File: config.mk
export PLATFORM = ihp-sg13g2
export DESIGN_NAME = debug_controller_flat
export DESIGN_NICKNAME = d
export VERILOG_FILES = /design/src/rtl/db_pkg.sv /design/src/rtl/debug_controller_if.sv /design/src/rtl/db_wait_timer.sv /design/src/rtl/debug_controller.sv /design/src/flat_wrapper.sv
export SDC_FILE = /design/constraint.sdc
export NUM_CORES = 1
export LEC_CHECK = 0
export BUFFER_PORTS_ARGS = -buffer_cell sg13g2_buf_4
export CAP_MARGIN = 20
export CORE_MARGIN = 20
export CORE_UTILIZATION = 45
export CTS_CLUSTER_DIAMETER = 60
export DETAILED_ROUTE_END_ITERATION = 8
export PLACE_DENSITY = 0.8
export RECOVER_POWER = 100
export SKIP_LAST_GASP = 1
export SLEW_MARGIN = 5
export SYNTH_ARGS = -nofsm -noshare
export SYNTH_HDL_FRONTEND = slang
export SYNTH_HIERARCHICAL = 1
export SYNTH_SLANG_ARGS = --single-unit
File: constraint.sdc
create_clock -name clk -period 8.05 [get_ports clk]
set_input_delay 0.805 -clock clk [delete_from_list [all_inputs] [get_ports clk]]
set_output_delay 0.805 -clock clk [all_outputs]
set_load 0.01 [all_outputs]
File: src/rtl/db_pkg.sv
// rtl/db_pkg.sv - shared command codes, controller states and constants for the debug controller
package db_pkg;

   typedef enum logic [3:0] {
      CMD_NOP    = 4'd0,
      CMD_PAUSE  = 4'd1,
      CMD_RESUME = 4'd2,
      CMD_RESET  = 4'd3,
      CMD_STATUS = 4'd4,
      CMD_MEM_RD = 4'd5,
      CMD_MEM_WR = 4'd6,
      CMD_REG_RD = 4'd7,
      CMD_REG_WR = 4'd8
   } cmd_t;

   typedef enum logic [2:0] {
      ST_IDLE,
      ST_PAUSE_WAIT,
      ST_MEM_ACCESS,
      ST_MEM_WAIT,
      ST_REG_ACCESS,
      ST_DONE
   } ctrl_state_t;

   localparam logic [1:0] WORD_ALIGN_MASK = 2'b11;

endpackage

File: src/rtl/debug_controller_if.sv
// rtl/debug_controller_if.sv - command/response link between the serial decoder and the debug controller
interface debug_controller_if;
   logic [3:0]  cmd;
   logic [31:0] addr;
   logic [31:0] d_in;
   logic        out_valid;
   logic        ctrlr_busy;
   logic [31:0] d_rd;
   logic        ctrlr_error;

   modport master (
      output cmd, addr, d_in, out_valid,
      input  ctrlr_busy, d_rd, ctrlr_error
   );

   modport slave (
      input  cmd, addr, d_in, out_valid,
      output ctrlr_busy, d_rd, ctrlr_error
   );
endinterface

File: src/rtl/db_wait_timer.sv
// rtl/db_wait_timer.sv - loadable down-counter; done marks the last cycle of the loaded interval
module db_wait_timer #(
   parameter int W = 32
) (
   input  logic         clk,
   input  logic         reset,
   input  logic         load,
   input  logic [W-1:0] load_val,
   output logic         done
);
   logic [W-1:0] count;

   always_ff @(posedge clk or posedge reset) begin
      if (reset)
         count <= '0;
      else if (load)
         count <= load_val;
      else if (count != '0)
         count <= count - W'(1);
   end

   // A load of N gives done in the N-th cycle after the load edge
   assign done = (count == W'(1));
endmodule

File: src/rtl/debug_controller.sv
// rtl/debug_controller.sv - sequences serial debugger commands onto the MCU pause/reset, memory and register file ports
module debug_controller
   import db_pkg::*;
#(
   parameter int MEM_LATENCY   = 2,
   parameter int PAUSE_TIMEOUT = 1024
) (
   input  logic               clk,
   input  logic               reset,
   debug_controller_if.slave  ser,
   output logic               mcu_pause,
   input  logic               mcu_paused,
   output logic               mcu_reset,
   output logic [31:0]        mem_addr,
   output logic [31:0]        mem_din,
   output logic               mem_rd,
   output logic               mem_we,
   input  logic [31:0]        mem_dout,
   output logic [4:0]         rf_addr,
   output logic [31:0]        rf_din,
   output logic               rf_we,
   input  logic [31:0]        rf_dout
);
   ctrl_state_t state, state_n;
   logic [3:0]  cmd_q;
   logic [31:0] addr_q, din_q, d_rd_q;
   logic        busy_q, err_q;
   logic        accept, misaligned, mem_ok;
   logic        timer_load, timer_done;
   logic [31:0] timer_val;
   logic        set_pause, clr_pause, do_err, do_reset, do_status;
   logic        do_mem_rd, do_mem_wr, cap_mem, do_reg_rd, do_reg_wr;

   assign accept     = (state == ST_IDLE) && ser.out_valid;
   assign misaligned = |(addr_q[1:0] & WORD_ALIGN_MASK);
   assign mem_ok     = mcu_paused && !misaligned;

   db_wait_timer #(.W(32)) u_timer (
      .clk      (clk),
      .reset    (reset),
      .load     (timer_load),
      .load_val (timer_val),
      .done     (timer_done)
   );

   always_ff @(posedge clk or posedge reset) begin
      if (reset) state <= ST_IDLE;
      else       state <= state_n;
   end

   always_comb begin
      state_n = state;
      case (state)
         ST_IDLE:
            if (ser.out_valid) begin
               case (ser.cmd)
                  CMD_PAUSE:              state_n = ST_PAUSE_WAIT;
                  CMD_MEM_RD, CMD_MEM_WR: state_n = ST_MEM_ACCESS;
                  default:                state_n = ST_REG_ACCESS;
               endcase
            end
         ST_PAUSE_WAIT: if (mcu_paused || timer_done) state_n = ST_DONE;
         ST_MEM_ACCESS: state_n = (mem_ok && cmd_q == CMD_MEM_RD) ? ST_MEM_WAIT : ST_DONE;
         ST_MEM_WAIT:   if (timer_done) state_n = ST_DONE;
         ST_REG_ACCESS: state_n = ST_DONE;
         default:       state_n = ST_IDLE;
      endcase
   end

   // ST_REG_ACCESS also executes the control-only commands and rejects illegal codes
   always_comb begin
      timer_load = 1'b0;
      timer_val  = '0;
      set_pause  = 1'b0;
      clr_pause  = 1'b0;
      do_err     = 1'b0;
      do_reset   = 1'b0;
      do_status  = 1'b0;
      do_mem_rd  = 1'b0;
      do_mem_wr  = 1'b0;
      cap_mem    = 1'b0;
      do_reg_rd  = 1'b0;
      do_reg_wr  = 1'b0;
      case (state)
         ST_IDLE:
            if (accept && ser.cmd == CMD_PAUSE) begin
               set_pause  = 1'b1;
               timer_load = 1'b1;
               timer_val  = 32'(PAUSE_TIMEOUT);
            end
         ST_PAUSE_WAIT:
            if (!mcu_paused && timer_done) begin
               clr_pause = 1'b1;
               do_err    = 1'b1;
            end
         ST_MEM_ACCESS:
            if (!mem_ok)
               do_err = 1'b1;
            else if (cmd_q == CMD_MEM_WR)
               do_mem_wr = 1'b1;
            else begin
               do_mem_rd  = 1'b1;
               timer_load = 1'b1;
               timer_val  = 32'(MEM_LATENCY);
            end
         ST_MEM_WAIT: cap_mem = timer_done;
         ST_REG_ACCESS:
            case (cmd_q)
               CMD_NOP:    begin end
               CMD_RESUME: clr_pause = 1'b1;
               CMD_RESET:  do_reset  = 1'b1;
               CMD_STATUS: do_status = 1'b1;
               CMD_REG_RD: if (mcu_paused) do_reg_rd = 1'b1; else do_err = 1'b1;
               CMD_REG_WR:
                  if (!mcu_paused)
                     do_err = 1'b1;
                  else if (addr_q[4:0] != 5'd0)
                     do_reg_wr = 1'b1;
               default:    do_err = 1'b1;
            endcase
         default: begin end
      endcase
   end

   always_ff @(posedge clk or posedge reset) begin
      if (reset) begin
         cmd_q     <= '0;
         addr_q    <= '0;
         din_q     <= '0;
         busy_q    <= 1'b0;
         err_q     <= 1'b0;
         d_rd_q    <= '0;
         mcu_pause <= 1'b0;
         mcu_reset <= 1'b0;
         mem_addr  <= '0;
         mem_din   <= '0;
         mem_rd    <= 1'b0;
         mem_we    <= 1'b0;
         rf_addr   <= '0;
         rf_din    <= '0;
         rf_we     <= 1'b0;
      end else begin
         busy_q    <= (state != ST_IDLE);
         err_q     <= do_err;
         mcu_reset <= do_reset;
         mem_rd    <= do_mem_rd;
         mem_we    <= do_mem_wr;
         rf_we     <= do_reg_wr;
         if (accept) begin
            cmd_q  <= ser.cmd;
            addr_q <= ser.addr;
            din_q  <= ser.d_in;
            // Register file reads are combinational, so the index must be out during ST_REG_ACCESS
            if (ser.cmd == CMD_REG_RD || ser.cmd == CMD_REG_WR)
               rf_addr <= ser.addr[4:0];
         end
         if (set_pause)      mcu_pause <= 1'b1;
         else if (clr_pause) mcu_pause <= 1'b0;
         if (do_mem_rd || do_mem_wr) mem_addr <= addr_q;
         if (do_mem_wr) mem_din <= din_q;
         if (do_reg_wr) rf_din  <= din_q;
         if (do_status)      d_rd_q <= {31'b0, mcu_paused};
         else if (do_reg_rd) d_rd_q <= rf_dout;
         else if (cap_mem)   d_rd_q <= mem_dout;
      end
   end

   assign ser.ctrlr_busy  = busy_q;
   assign ser.d_rd        = d_rd_q;
   assign ser.ctrlr_error = err_q;
endmodule

File: src/flat_wrapper.sv
// flat-port wrapper written by rule: the top's interface ports become plain ports
module debug_controller_flat import db_pkg::*;
#(
   parameter int MEM_LATENCY   = 2,
   parameter int PAUSE_TIMEOUT = 1024
)
  (clk, reset, mcu_pause, mcu_paused, mcu_reset, mem_addr, mem_din, mem_rd, mem_we, mem_dout, rf_addr, rf_din, rf_we, rf_dout, ser_cmd, ser_addr, ser_d_in, ser_out_valid, ser_ctrlr_busy, ser_d_rd, ser_ctrlr_error);
  debug_controller_if ser_i ();
  input  logic clk;
  input  logic reset;
  output logic mcu_pause;
  input  logic mcu_paused;
  output logic mcu_reset;
  output logic [31:0] mem_addr;
  output logic [31:0] mem_din;
  output logic mem_rd;
  output logic mem_we;
  input  logic [31:0] mem_dout;
  output logic [4:0] rf_addr;
  output logic [31:0] rf_din;
  output logic rf_we;
  input  logic [31:0] rf_dout;
  input wire logic [$bits(ser_i.cmd)-1:0] ser_cmd;
  input wire logic [$bits(ser_i.addr)-1:0] ser_addr;
  input wire logic [$bits(ser_i.d_in)-1:0] ser_d_in;
  input wire logic [$bits(ser_i.out_valid)-1:0] ser_out_valid;
  output wire logic [$bits(ser_i.ctrlr_busy)-1:0] ser_ctrlr_busy;
  output wire logic [$bits(ser_i.d_rd)-1:0] ser_d_rd;
  output wire logic [$bits(ser_i.ctrlr_error)-1:0] ser_ctrlr_error;
  assign ser_i.cmd = ser_cmd;
  assign ser_i.addr = ser_addr;
  assign ser_i.d_in = ser_d_in;
  assign ser_i.out_valid = ser_out_valid;
  assign ser_ctrlr_busy = ser_i.ctrlr_busy;
  assign ser_d_rd = ser_i.d_rd;
  assign ser_ctrlr_error = ser_i.ctrlr_error;
  debug_controller #(.MEM_LATENCY(MEM_LATENCY), .PAUSE_TIMEOUT(PAUSE_TIMEOUT)) u_core (.clk(clk), .reset(reset), .ser(ser_i), .mcu_pause(mcu_pause), .mcu_paused(mcu_paused), .mcu_reset(mcu_reset), .mem_addr(mem_addr), .mem_din(mem_din), .mem_rd(mem_rd), .mem_we(mem_we), .mem_dout(mem_dout), .rf_addr(rf_addr), .rf_din(rf_din), .rf_we(rf_we), .rf_dout(rf_dout));
endmodule
== Word level (Yosys, flattened, before mapping) ==
Index checks and enable logic that the tools add are counted.

* $add $sub $neg: 1
* Multiply operators: 0
* Div/mod/pow operators: 0
* Magnitude comparators: 0
* Equality and inequality tests: 20
* Shifts and indexed selects: 0
* Muxes and demuxes: 45
* Bitwise logic cells: 0
* Reduce and logical (&&, ||, !) cells: 24

{| class="wikitable"
|+ Operators by type and width
! kind !! count
|-
| $mux 32 || 6
|-
| $pmux 32 s2 || 1
|-
| $eq 32x1->1 const B || 1
|-
| $reduce_bool 32->1 || 1
|-
| $sub 32x1->32 const B || 1
|-
| $eq 4x3->1 const B || 7
|-
| $mux 1 || 26
|-
| $pmux 3 s5 || 1
|-
| $mux 3 || 4
|-
| $mux 11 || 1
|-
| $eq 4x2->1 const B || 2
|-
| $eq 4x4->1 const B || 2
|-
| $eq 3x2->1 const B || 2
|-
| $pmux 1 s2 || 3
|-
| $pmux 3 s2 || 1
|-
| $reduce_bool 3->1 || 2
|-
| $reduce_or 2->1 || 3
|-
| $logic_and 1x1->1 || 5
|-
| $reduce_bool 5->1 || 1
|-
| $eq 4x1->1 const B || 1
|-
| $logic_not 4->1 || 1
|-
| $ne 2x1->1 const B || 2
|-
| $reduce_bool 2->1 || 2
|-
| $reduce_or 4->1 || 1
|-
| 10 further kinds || 13
|}

* Register bits after elaboration: 243
* Latch bits: 0
* RAM bits: 0
* Memory bits (read-only): 0
* Bits of input ports: 136
* Output and inout port bits: 140
* Memories: 0

== Longest topological paths before layout ==
Gate-level depths: netlist (run 1).

* Word-level depth: 6
* Mapped depth: 10

== By module ==
Netlist (run 1), hierarchy kept.

{| class="wikitable"
|+ By module, submodules not included
! module !! times used !! cells each !! area each (um^2) !! seq. area each (um^2)
|-
| debug_controller || 1 || 596 || 15544.5 || 10336.6
|-
| db_wait_timer || 1 || 193 || 3265.9 || 1567.6
|}

== Worst setup path after synthesis (run 1) ==
No wires, ideal clock.

* Path type: input-to-reg
* Start point: input port mcu_paused
* End point: register u_core.u_timer.count[12]
* Arrival: 1.894 ns
* Data required time: 7.918 ns
* Path slack: 6.025 ns
* Stages on the path: 8
* Path buffers: 5
* Cell sequence: buf_2 -> nand4_1 -> buf_4 -> buf_1 -> o21ai_1 -> buf_1 -> buf_1 -> a22oi_1

* Longest elaborated chain between the ends: 4
* Elaborated cells between the ends (all ways): 5
* Classes of those cells: mux: 3; reduce/logical: 2

{| class="wikitable"
|+ RTL lines
! item !! RTL line !! RTL
|-
| start, declared || flat_wrapper.sv:12 || <nowiki>input logic mcu_paused;</nowiki>
|-
| $logic_and 1x1->1 * || debug_controller.sv:36 || <nowiki>assign mem_ok = mcu_paused && !misaligned;</nowiki>
|-
| $mux 1 * || debug_controller.sv:97 || <nowiki>if (!mem_ok)</nowiki>
|-
| $pmux 1 s2 * || debug_controller.sv:84 || <nowiki>case (state)</nowiki>
|-
| via u_core.timer_load || debug_controller.sv:29 || <nowiki>logic timer_load, timer_done;</nowiki>
|-
| $mux 32 / $reduce_bool 2->1 (equally long branches) || -- ||
|-
| end signal, assigned || db_wait_timer.sv:17 || <nowiki>count <= load_val;</nowiki>
|-
| end signal, assigned || db_wait_timer.sv:19 || <nowiki>count <= count - W'(1);</nowiki>
|-
| end, declared || db_wait_timer.sv:11 || <nowiki>logic [W-1:0] count;</nowiki>
|}

The timed path passes the listed nets; every way through them passes the cells marked *.
A chain may end at the register's enable or synchronous reset.

== Worst setup path in the final report (run 1) ==
* Start point: register u_core.u_timer.count[27]
* End point: register u_core.d_rd_q[14] (netlist: u_core/ser.d_rd[14])

* Longest elaborated chain between the ends: 3

{| class="wikitable"
|+ RTL lines
! item !! RTL line !! RTL
|-
| $eq 32x1->1 || db_wait_timer.sv:23 || <nowiki>assign done = (count == W'(1));</nowiki>
|-
| via u_core.timer_done || debug_controller.sv:29 ||
|-
| $mux 1 || debug_controller.sv:84 ||
|-
| $reduce_bool 3->1 (no line) || -- ||
|-
| end signal, assigned || debug_controller.sv:162 || <nowiki>if (do_status) d_rd_q <= {31'b0, mcu_paused};</nowiki>
|-
| end signal, assigned || debug_controller.sv:163 || <nowiki>else if (do_reg_rd) d_rd_q <= rf_dout;</nowiki>
|-
| end signal, assigned || debug_controller.sv:164 || <nowiki>else if (cap_mem) d_rd_q <= mem_dout;</nowiki>
|-
| end, declared || debug_controller.sv:26 || <nowiki>logic [31:0] addr_q, din_q, d_rd_q;</nowiki>
|}

The timed path passes the listed nets, and every way through them passes these cells.

==> results of run 1 <==
==> stage by stage <==
stage / std cells / hold WS (ps) / util, % / setup slack, ps
after floorplan: 818 / 281 / - / 3460
after detailed placement: 1134 / 269 / 56.3 / 5230
final: 1180 / 266 / 58.7 / 5330
after global placement: 1134 / 271 / 56.3 / 5320
after CTS: 1180 / 277 / 60.6 / 5530
after global routing: 1180 / 278 / 58.7 / 5100
==> layer usage <==
layer	wire (um)	part of all wire, %
Metal5	0	0
Metal3	16900	44
Metal2	20400	54
Metal4	696	1.8
==> worst min path at each step <==
stage / startpoint / to / slack, ps / cells after the start
after floorplan: u_core/mem_addr[0]$_DFFE_PP0P_ / u_core/mem_addr[0]$_DFFE_PP0P_ / 280 / 1
after global placement: u_core/mem_addr[1]$_DFFE_PP0P_ / u_core/mem_addr[1]$_DFFE_PP0P_ / 270 / 1
after detailed placement: u_core/mem_addr[1]$_DFFE_PP0P_ / u_core/mem_addr[1]$_DFFE_PP0P_ / 270 / 1
after CTS: u_core/mem_addr[1]$_DFFE_PP0P_ / u_core/mem_addr[1]$_DFFE_PP0P_ / 280 / 1
after global routing: u_core/mem_addr[1]$_DFFE_PP0P_ / u_core/mem_addr[1]$_DFFE_PP0P_ / 280 / 1
final: u_core/mem_addr[1]$_DFFE_PP0P_ / u_core/mem_addr[1]$_DFFE_PP0P_ / 270 / 1
==> power breakdown <==
| part | internal [uW] | switching [uW] |
|---|---|---|
| clock | 687 | 343 |
| sequential | 2220 | 185 |
| combinational | 369 | 289 |
| total | 3280 | 817 |
==> area by class of cell <==
cell class	count	area share [%]
Multi-Input combinational cell	452	25.0
Sequential cell	243	49.6
Clock inverter	3	0.0756
Inverter	47	1.07
Clock buffer	43	7.22
Tie cell	30	0.907
Timing Repair Buffer	362	16.1
==> cells in the final DEF (no fill, tap or decap), types with 33 or more instances in the layout <==
cell | Yosys | layout
sg13g2_a22oi_1 | 34 | 34
sg13g2_buf_16 | 3 | 33
sg13g2_buf_4 | 7 | 131
sg13g2_buf_1 | 10 | 190
sg13g2_dlygate4sd2_1 | 0 | 41
sg13g2_o21ai_1 | 69 | 69
sg13g2_nand2_1 | 36 | 36
sg13g2_inv_1 | 46 | 48
sg13g2_dfrbpq_1 | 243 | 243
sg13g2_mux2_1 | 178 | 178
==> kinds of logic (layout without fill, tap and decap cells) <==
family          Yosys count  in the layout
compound gates          115            115
flops                   243            243
other cells               1             30
buf+inv                  93            455
mux                     178            178
xor+xnor                 23             23
simple gates            136            136
==> critical path: cells and delay by family (launching register included) <==
family | cells | cell delay [ps]
and+or+nand+nor | 6 | 1590
buffers and inverters | 2 | 420
AOI/OAI and AO/OA | 2 | 380
DFF | 1 | 210
==> flip-flops by register name (all words and copies together) (netlist names), 4 cells and up <==
| signal | count |
|---|---|
| u_core/addr_q | 32 |
| u_core/din_q | 32 |
| u_core/mem_addr | 32 |
| u_core/mem_din | 32 |
| u_core/rf_din | 32 |
| u_core/ser.d_rd | 32 |
| u_core/u_timer/count | 32 |
| u_core/rf_addr | 5 |
| u_core/cmd_q | 4 |
==> run summary, run 1 <==
The global-route wire length before repair was 56.4 mm. The min-delay analysis places its worst path in the category reg2reg. Height of the die: 244 um. In this run the critical register-to-register path is captured at u_core/ser.d_rd[14]$_DFFE_PP0P_. Data on the critical path arrives at its endpoint at 2880 ps.

For the maximum ir drop on the vdd rail, the log shows 1580 uV. For the combined flip-flop and latch cell area, the log shows 0.0119 sq mm. Cell at the root of the clock tree: sg13g2_buf_8. At the end of the flow, the number of nets in the layout was 1,313. The worst path needs 2720 ps of the cycle, external delays included. Kind of start point of the critical path: a flop. The count of final max-slew check failures is 0.

Counting every instance in the synthesized netlist gives 789. TritonCTS built the clock tree. The multi-input combinational cells in the finished layout cover a total of 0.00599 sq mm. The area share of xor/xnor cells in the synthesized design came out at 1.77%. After detailed routing, the number of remaining DRC violations is 0. The launch point of the worst reg-to-reg path is u_core/u_timer/count[27]$_DFFE_PP0P_. The area fraction of the dominant cell type after synthesis was 63.3%; the first-iteration detailed-routing DRC count was 366.

Once the clock tree was built, the resizer swapped 0 gates to a different size. Of the total synthesized cell area, the portion taken by AND, OR, NAND and NOR gates is 7.05%. After detailed routing, the number of vias per cell comes to 6.00.

The area growth from synthesis to layout is 27.6%. The number of I/O port buffers was 275. After synthesis, the share of cell area in mux cells is 17.2%.

By area the synthesized netlist is led by sg13g2_dfrbpq_1 63%, sg13g2_mux2_1 17%, sg13g2_o21ai_1 3.3%. STA classifies the critical path endpoint as a flop. Cell occurring most often along the worst timing path: sg13g2_buf_1. The total area inside the core boundary comes to 0.0409 sq mm.

The required arrival time at the worst endpoint was 8210 ps. Commonest register cell after synthesis: sg13g2_dfrbpq_1. The number of vias in the routed layout came out at 7,083. Placement row count: 53. For the overall track demand over capacity in global routing, the log shows 8.24%. The tools report the overall die area as 0.0598 sq mm.

For the number of distinct library cells after synthesis, the log shows 38. Count of fill cells added during filler insertion: 1,989. For the worst-skew pair, the clock arrives at the later sink with an insertion delay of 290 ps. Global routing consumed, on the Metal2 layer, 20.6% of the routing resources. The tools report the cell area after placement as 0.0230 sq mm. The count of nets left with antenna violations once routing finished came out at 0. The signal on the critical path passes through nor4_1, nor2b_1, and3_1, and4_1, nand2_1, nor3_1, a21o_1, buf_1, buf_1, o21ai_1. The worst register-to-register path has a setup slack of 5330 ps. The run finished with clean final reports.

In the global route stage, Metal4 resource usage came out at 0%. The tree built by TritonCTS fans out to 243 sinks. The number of max-cap violations is 0, and the sum of negative setup slack is 0 ps. After synthesis, flip-flops and latches occupy 63.3% of the total area. After synthesis, the largest family of logic cells by area is multiplexers. The tools report the effective utilization at floorplan as 46.0%.

The critical path in this run is classified as reg2reg. By instance count, the leading cell after synthesis is sg13g2_dfrbpq_1. The width of the die is 244 um.

The total of endpoints with negative setup slack in the final report is 0. In this run the number of H-tree levels came out at 3. The summed instance area of the synthesized netlist came out at 0.0188 sq mm. The count of buffers added by post-CTS timing repair for setup came out at 0.

Tracing the worst setup path back leads to its startpoint at u_core/u_timer/count[27]$_DFFE_PP0P_. The Yosys step of the flow raised 5 warnings. After synthesis, the mean cell area works out to 23.8 sq um. The design draws 4100 uW. The maximum clock insertion buffer count is 3, and the power density over the cells is 171 mW/mm^2.

Clock skew on the completed layout was measured at 9.13 ps. Derived from the worst setup path, the maximum achievable clock frequency is 0.368 GHz. The tools report the number of detailed-route iterations in the first pass as 4.

The clock edge transition at the registers on the reported setup and hold paths was 20 ps. Ranked by instance count, the synthesized netlist is headed by 243 x sg13g2_dfrbpq_1, 178 x sg13g2_mux2_1, 69 x sg13g2_o21ai_1. Detailed placement finished with a half-perimeter wire length of 30.6 mm. Metal2 is the most crowded layer.

sg13g2_dfrbpq_1 takes more of the synthesized area than any other cell. Final wirelength: 38.1 mm. Counting flops and latches in the post-synthesis netlist gives 243. The number of top-level design ports came out at 276. Among all stages on the critical path, the largest delay is contributed by sg13g2_nor3_1. The tightest slew margin relative to the limit is 67.7%. The initial antenna violation count is 0.

Tap insertion was completed with 0 tapcells. For this run the aggregate overflow at the end of global routing stands at 0. The measured slew at the worst slew-check pin is 809 ps. The maximum cell stage delay along the critical path is 490 ps, and the final period utilization is 33.8%.

The ratio of cells with drive above 1 in the final layout works out to 15.7%. The logs give 0.0240 sq mm for the cell area after layout and 41 for the CTS buffer count. The number of hold buffers added after CTS was 0.

The run gives 7,489 as the number of global-route vias before repair. Entering global routing, the biggest net connects 9 pins. Setup repair after global routing left no endpoint under its margin. The number of antenna diodes in the final layout is 0. Count of final hold-check violations: 0. Summing the areas of all compound-gate instances in the mapped netlist gives 6.02% of the synthesized area. The global-route track usage on Metal3 is 13.1%, and the static leakage is 1.24 uW. The tools report the capture point of the worst path as u_core/ser.d_rd[14]$_DFFE_PP0P_.

Counting cells, the worst reg-to-reg path comes to 10. Dividing the detail-routed wire length by the instance count gives 32.2 um. The max-fanout violation count came out at 0. The maximum fanout along the worst path works out to 8. Routability-driven placement finished with a final weighted congestion of 0.584.
Power figures use the tool's default switching activity.
==> inputs of run 2 (changes only) <==
--- a/config.mk
+++ b/config.mk
@@ -5,13 +5,14 @@
 export SDC_FILE = /design/constraint.sdc
 export NUM_CORES = 1
 export LEC_CHECK = 0
+export ABC_AREA = 1
 export BUFFER_PORTS_ARGS = -buffer_cell sg13g2_buf_4
 export CAP_MARGIN = 20
 export CORE_MARGIN = 20
 export CORE_UTILIZATION = 45
 export CTS_CLUSTER_DIAMETER = 60
 export DETAILED_ROUTE_END_ITERATION = 8
-export PLACE_DENSITY = 0.8
+export PLACE_DENSITY = 0.82
 export RECOVER_POWER = 100
 export SKIP_LAST_GASP = 1
 export SLEW_MARGIN = 5
==> constraint.sdc (replaced) <==
create_clock -name clk -period 2.2 [get_ports clk]
set_input_delay 0.22 -clock clk [delete_from_list [all_inputs] [get_ports clk]]
set_output_delay 0.22 -clock clk [all_outputs]
set_load 0.01 [all_outputs]
==> run summary, run 2 <==
The flow inserted 0 tap cells. 276 I/O pins were placed. The critical path capture point type was a flop.

CTS built an H-tree with a depth of 3. The Metal3 wire length was 18.5 mm. Once layout is complete, the cells apart from fillers number 1,648. Setup repair after global routing left no endpoint under its margin. The number of buffers inserted for hold repair after clock tree synthesis was 0.

For the static leakage, the log shows 1.31 uW. In this run the vertical extent of the chip is 252 um. The antenna diode instance count is 0, and the width of the die is 252 um. The flop-to-flop setup slack was 270 ps; the setup skew after layout was 10.9 ps.

After detailed routing, the number of remaining DRC violations is 0. The kind of start point of the critical path was a flop. The synthesized instance count came out at 1,218.

For this run the aggregate overflow at the end of global routing stands at 0. The run gives 0 as the count of final max-slew check failures. The worst setup path is of the reg2reg kind.

By count the netlist is led by 243 x sg13g2_dfrbpq_1, 234 x sg13g2_nand2_1, 161 x sg13g2_o21ai_1. The global-route wire length before repair was 66.5 mm; the cell area after placement was 0.0244 sq mm. The netlist uses 34 different library cells. In this run the biggest area consumer among cell types represents 59.0% of the synthesized area. Summed over all failing endpoints, the final setup total negative slack is 0 ps. The congestion estimate from routability-driven global placement came to 0.566. The tools report the number of vias in the routed layout as 9,405.

The instance count after placement with tap cells included is 1,590. For the clock latency on the worst-skew pair, the log shows 300 ps. The final period utilization came out at 87.5%. Entering global routing, the biggest net connects 9 pins. sg13g2_dfrbpq_1 takes more of the synthesized area than any other cell.

TritonCTS built the clock tree. Static timing analysis puts the maximum clock frequency at 0.519 GHz. For this block, wires on Metal2 add up to 24.6 mm.

The run gives 0 as the initial antenna violation count. The cell at the root of the clock tree is sg13g2_buf_8. For the placed wire-length estimate, the log shows 35.3 mm.

The worst min-delay path class is in2reg. Wires add up to 44.1 mm. For the worst setup path, the data required time is 2380 ps. The clock passes through at most 3 buffers.

Count of final hold-check violations: 0. The post-layout minimum cycle time is 1930 ps. For this configuration, the core starts out at a cell density of 45.9%. The region available for standard cell placement spans 0.0439 sq mm.

Along the worst path, the maximum fanout reaches 8. The residual antenna-violating net count after detailed routing was 0. In this run the tool buffered the top-level ports with 275 buffer cells. The final worst slack is 275 ps. Wire segments on Metal4 add up to 1.03 mm in the final route. The flow ran to the end, and the final reports show no timing, DRC or antenna violations. Headroom to the max-slew limit came out at 80.4%.

Before CTS, the worst setup slack after placement is 360 ps. The hold slack is 85.4 ps. The finished cells cover 0.0258 sq mm. The logs give 243 for the number of clock sinks and 0 for the number of max-cap violations.

The summed instance area of the synthesized netlist came out at 0.0202 sq mm. The via density per instance was 5.71; the count of buffers added by post-CTS timing repair for setup was 0. For this run, the number of Yosys warnings is 5.

The overall die area was 0.0633 sq mm; the number of detailed-route iterations in the first pass was 5. In the synthesized netlist the dominant register cell turns out to be sg13g2_dfrbpq_1. The first-iteration detailed-routing DRC count is 477. For the pin with the worst max-slew slack, the measured transition is 493 ps. Ranked by total cell area, the synthesized netlist is headed by sg13g2_dfrbpq_1 59%, sg13g2_nand2_1 8.4%, sg13g2_o21ai_1 7.2%. After detailed routing, the average wire length per cell comes to 26.8 um. Cell with the most instances after synthesis: sg13g2_dfrbpq_1.

The max-fanout violation count was 0. After synthesis the netlist holds a flip-flop and latch count of 243. Gates resized during post-CTS repair numbered 0.

The maximum ir drop on the vdd rail was 15,900 uV. The placement row count came out at 55. In the global route stage, overall resource usage came out at 8.95%. After clock tree synthesis, the clock-pin slew on the worst setup and hold paths is 30 ps. Relative to the synthesized area, the layout overhead comes to 28.1%.

After synthesis, the mean cell area works out to 16.6 sq um. In the layout the commonest cells are 243 x sg13g2_nand2_1, 243 x sg13g2_dfrbpq_1, 229 x sg13g2_buf_1, 161 x sg13g2_o21ai_1, 146 x sg13g2_nor2_1. The final layout contains 1,770 nets. For this design the ratio of total power to cell area is 611 mW/mm^2. The tools report the CTS buffer count as 42. The portion of the post-synthesis area used by sequential elements is 59.0%, and the number of global-route vias before repair is 9,448.

STA puts the critical path data arrival time at 2100 ps. The ratio of cells with drive above 1 in the final layout came out at 14.0%. Setup violations remaining at the end of the flow were counted as 0.
run 2: metrics by stage:
step / util (%) / power [uW]
after floorplan: - / 10200
after global placement: 55.7 / 11600
after detailed placement: 55.7 / 11800
after CTS: 60.5 / 16200
after global routing: 58.8 / 16400
final: 58.8 / 15800
run 2: report_power, final:
group,internal (uW),total [uW],switching [uW]
sequential,8140,8630,487
clock,3040,4420,1380
combinational,1100,2720,1610
run 2: path summary, 6_finish.rpt:
check | endpoint | cells past startpoint | startpoint
max | u_core/u_timer/count[30]$_DFFE_PP0P_ | 14 | u_core/state[0]$_DFFE_PP0P_
min | u_core/addr_q[28]$_DFFE_PP0P_ | 3 | ser_addr[28]
max reg2reg | u_core/u_timer/count[30]$_DFFE_PP0P_ | 14 | u_core/state[0]$_DFFE_PP0P_
min reg2reg | u_core/mem_addr[0]$_DFFE_PP0P_ | 1 | u_core/mem_addr[0]$_DFFE_PP0P_
max in group asynchronous | u_core/mem_din[15]$_DFFE_PP0P_ | 5 | reset
min in group asynchronous | u_core/u_timer/count[29]$_DFFE_PP0P_ | 2 | reset
run 2: metal layers:
metal / vias up / GRT usage (%) / share of wire, %
Metal1: 4940 / - / -
Metal2: 4288 / 23.4 / 56
Metal3: 175 / 13.3 / 42
Metal4: 2 / 0.138 / 2.3
Metal5: - / 0 / 0.041
run 2: logic make-up after synthesis:
family / count (synthesis) / share of synthesized area, %
other: 1 / 0.0360
buffers and inverters: 182 / 7.88
DFF: 243 / 59.0
xor gates and xnor gates: 2 / 0.144
and+or+nand+nor: 563 / 22.6
AOI/OAI and AO/OA: 227 / 10.3
run 2: critical path, cell delays in order, from the launching register on:
cell	delay (ps)
sg13g2_dfrbpq_1	220
sg13g2_nor2_2	90
sg13g2_nand2_1	110
sg13g2_nor2_1	250
sg13g2_inv_1	80
sg13g2_nor2_1	90
sg13g2_inv_1	60
sg13g2_o21ai_1	120
sg13g2_nor2_1	110
sg13g2_nor2b_1	140
sg13g2_inv_1	170
sg13g2_buf_1	200
sg13g2_nand2_1	80
sg13g2_nand2_1	40
sg13g2_nand2_1	60
run 2: final cells by class:
cell class / count / area, sq um
repair buffers: 413 / 4330
fillers: 2292 / 18100
tie cells: 30 / 218
inverters: 112 / 635
flip-flops and latches: 243 / 11900
clock inverters: 6 / 43.5
multi-input cells: 792 / 6600
clock buffers: 52 / 2100
==> inputs of run 3 (changes only) <==
--- a/config.mk
+++ b/config.mk
@@ -8,6 +8,7 @@
 export ABC_AREA = 1
 export BUFFER_PORTS_ARGS = -buffer_cell sg13g2_buf_4
 export CAP_MARGIN = 20
+export CORE_ASPECT_RATIO = 0.8
 export CORE_MARGIN = 20
 export CORE_UTILIZATION = 45
 export CTS_CLUSTER_DIAMETER = 60
==> run summary, run 3 (synthesis results as in run 2) <==
The number of gates resized after CTS was 0. The routed layout has 9,407 vias. The clock arrives with 7.69 ps of skew. The number of hold buffers added after CTS was 0. Compared with the post-synthesis result, the final layout area differs by 28.0%.

The first global-routing pass estimated 67.6 mm of wire. The flow ran to the end, and the final reports show no timing, DRC or antenna violations. Standard cell core area: 0.0437 sq mm.

For this block, the routed nets add up to 44.8 mm of wire. The later pin in the worst-skew pair is clocked with a latency of 300 ps. After detailed routing, the wire length on Metal2 is 23.8 mm.

The initial antenna violation count was 0. The run gives 0 as the total of endpoints with negative setup slack in the final report. Critical path capture point type: a flop. The number of global-route vias before repair was 9,615. The finished layout holds 1,651 standard cells, fillers aside.

The worst pin sits at a relative slew slack of 82.0%. The tools report the endpoint of the lowest-slack register-to-register path as u_core/u_timer/count[30]$_DFFE_PP0P_. At the end of routability-driven placement, the weighted congestion stood at 0.591. Leaving out fill and tap cells, the most frequent cells in the layout are 246 x sg13g2_nand2_1, 243 x sg13g2_dfrbpq_1, 238 x sg13g2_buf_1, 161 x sg13g2_o21ai_1, 145 x sg13g2_nor2_1.

Number of DRC violations after detailed routing: 0. The post-layout minimum cycle time works out to 1920 ps. TritonCTS built the clock tree. The max-fanout violation count came out at 0. The critical path starts at u_core/state[0]$_DFFE_PP0P_. For the final routed database, the setup TNS stands at 0 ps.

Placement row count: 49. After the last flow step, the layout net total stands at 1,773. The clock edge transition at the registers on the reported setup and hold paths was 20 ps. Data on the critical path arrives at its endpoint at 2110 ps. The measured slew at the worst slew-check pin is 450 ps.

After detailed routing, the Metal3 layer carries 20.1 mm of wire. During I/O placement, the number of pins put on the boundary was 276. The worst register-to-register path has a depth of 14.

The number of max-cap violations came out at 0. Dividing the detail-routed wire length by the instance count gives 27.1 um. The number of I/O port buffers came out at 275. The count of final max-slew check failures is 0.

The via density per instance was 5.70; the power density over the cells was 614 mW/mm^2. Setup repair after global routing left no endpoint under its margin. From bottom edge to top edge, the die measures 229 um. The overall track demand over capacity in global routing came out at 9.03%. The pre-antenna-repair detailed-routing pass consisted of 4 iterations.

The logs give 0 for the count of final hold-check violations and 3 for the maximum clock insertion buffer count. Summed over all layers, the global routing overflow is 0. The startpoint identified for the worst register-to-register timing path is u_core/state[0]$_DFFE_PP0P_. Timing would allow up to 0.520 GHz. For the utilization after layout, the log shows 59.0%. The setup path with the least slack is of type reg2reg.

The filler cells instantiated in the layout total 2,252. The effective utilization at floorplan is 46.1%. IR analysis of the VDD net gives a maximum drop of 15,900 uV.

The ratio of cells with drive above 1 in the final layout was 14.1%. The tools report the Metal4 wire length as 999 um. The tree is rooted in a sg13g2_buf_8. The tools report the overall die area as 0.0634 sq mm. The library cell used most frequently in the layout, excluding fill and tap cells, is sg13g2_nand2_1. The capture point of the worst path was u_core/u_timer/count[30]$_DFFE_PP0P_. The number of H-tree levels was 3; the required arrival time at the worst endpoint was 2380 ps.

The flow inserted 0 tap cells. The worst hold path begins at ser_d_in[29]. The maximum number of pins on one net before global-route repair came out at 9.

The clock drives 243 sinks. The detailed router finished its first iteration with 450 violations. The maximum fanout along the worst path came out at 8. Worst min-delay path class: in2reg. The antenna diode instance count was 0. The logs give 1.31 uW for the static leakage and 43 for the CTS buffer count. The kind of start point of the critical path is a flop. Setup slack on the worst reg-to-reg path comes out at 280 ps. Detailed placement ended at an HPWL of 35.3 mm.

In this run, placement finished with an instance count of 1,592. After clock tree synthesis, the setup repair step added 0 buffers. In this run the remaining antenna-violating nets after routing total 0. The die is 277 um wide.

After layout, the worst path uses 87.3% of the clock period.
run 3: worst max-delay path, stage by stage, from the launching register on:
cell	delay, ps
sg13g2_dfrbpq_1	210
sg13g2_nor2_2	100
sg13g2_nand2_1	140
sg13g2_nor2_1	220
sg13g2_inv_1	70
sg13g2_nor2_1	90
sg13g2_inv_1	60
sg13g2_o21ai_1	80
sg13g2_buf_1	140
sg13g2_buf_1	140
sg13g2_buf_1	180
sg13g2_buf_1	190
sg13g2_a21oi_1	100
sg13g2_nand2_1	50
sg13g2_nand2_1	50
run 3: per-stage QoR:
| step | power (uW) | hold WS, ps | instance area, sq um | setup slack, ps |
|---|---|---|---|---|
| after CTS | 16300 | 54.1 | 26600 | 285 |
| after floorplan | 10200 | 265 | 20400 | 727 |
| final | 15900 | 80.5 | 25800 | 279 |
| after global placement | 11600 | 270 | 24500 | 347 |
| after detailed placement | 11800 | 274 | 24500 | 301 |
| after global routing | 16500 | 40.6 | 25800 | 77.0 |
run 3: power breakdown:
| part | switching, uW | internal [uW] |
|---|---|---|
| registers | 487 | 8140 |
| logic | 1640 | 1100 |
| clock network | 1420 | 3080 |
run 3: area by class of cell:
cell class	instances	area, sq um	share of cell area, %
clock inverter	7	56.2	0.218
sequential	243	11900	46.1
clock buffer	52	2120	8.21
inverter	112	635	2.46
multi-input combinational	792	6590	25.5
timing repair buffer	415	4290	16.6
tie	30	218	0.843
run 3: worst min path at each step:
| stage | to | slack [ps] | cells after the start |
|---|---|---|---|
| 6_report | u_core/din_q[29]$_DFFE_PP0P_ | 80 | 3 |
| 3_3_place_gp | u_core/mem_addr[0]$_DFFE_PP0P_ | 270 | 1 |
| 5_1_grt | u_core/din_q[12]$_DFFE_PP0P_ | 40 | 3 |
| 3_5_place_dp | u_core/mem_addr[0]$_DFFE_PP0P_ | 270 | 1 |
| 2_1_floorplan | u_core/u_timer/count[15]$_DFFE_PP0P_ | 270 | 2 |
| 4_1_cts | u_core/addr_q[18]$_DFFE_PP0P_ | 50 | 3 |
run 3: layer usage:
metal | track usage (%) | part of all wire, % | up-vias
Metal1 | - | - | 4947
Metal2 | 22.2 | 53 | 4299
Metal3 | 14.7 | 45 | 161
Metal4 | 0.0483 | 2.2 | 0
Metal5 | 0 | 0 | -
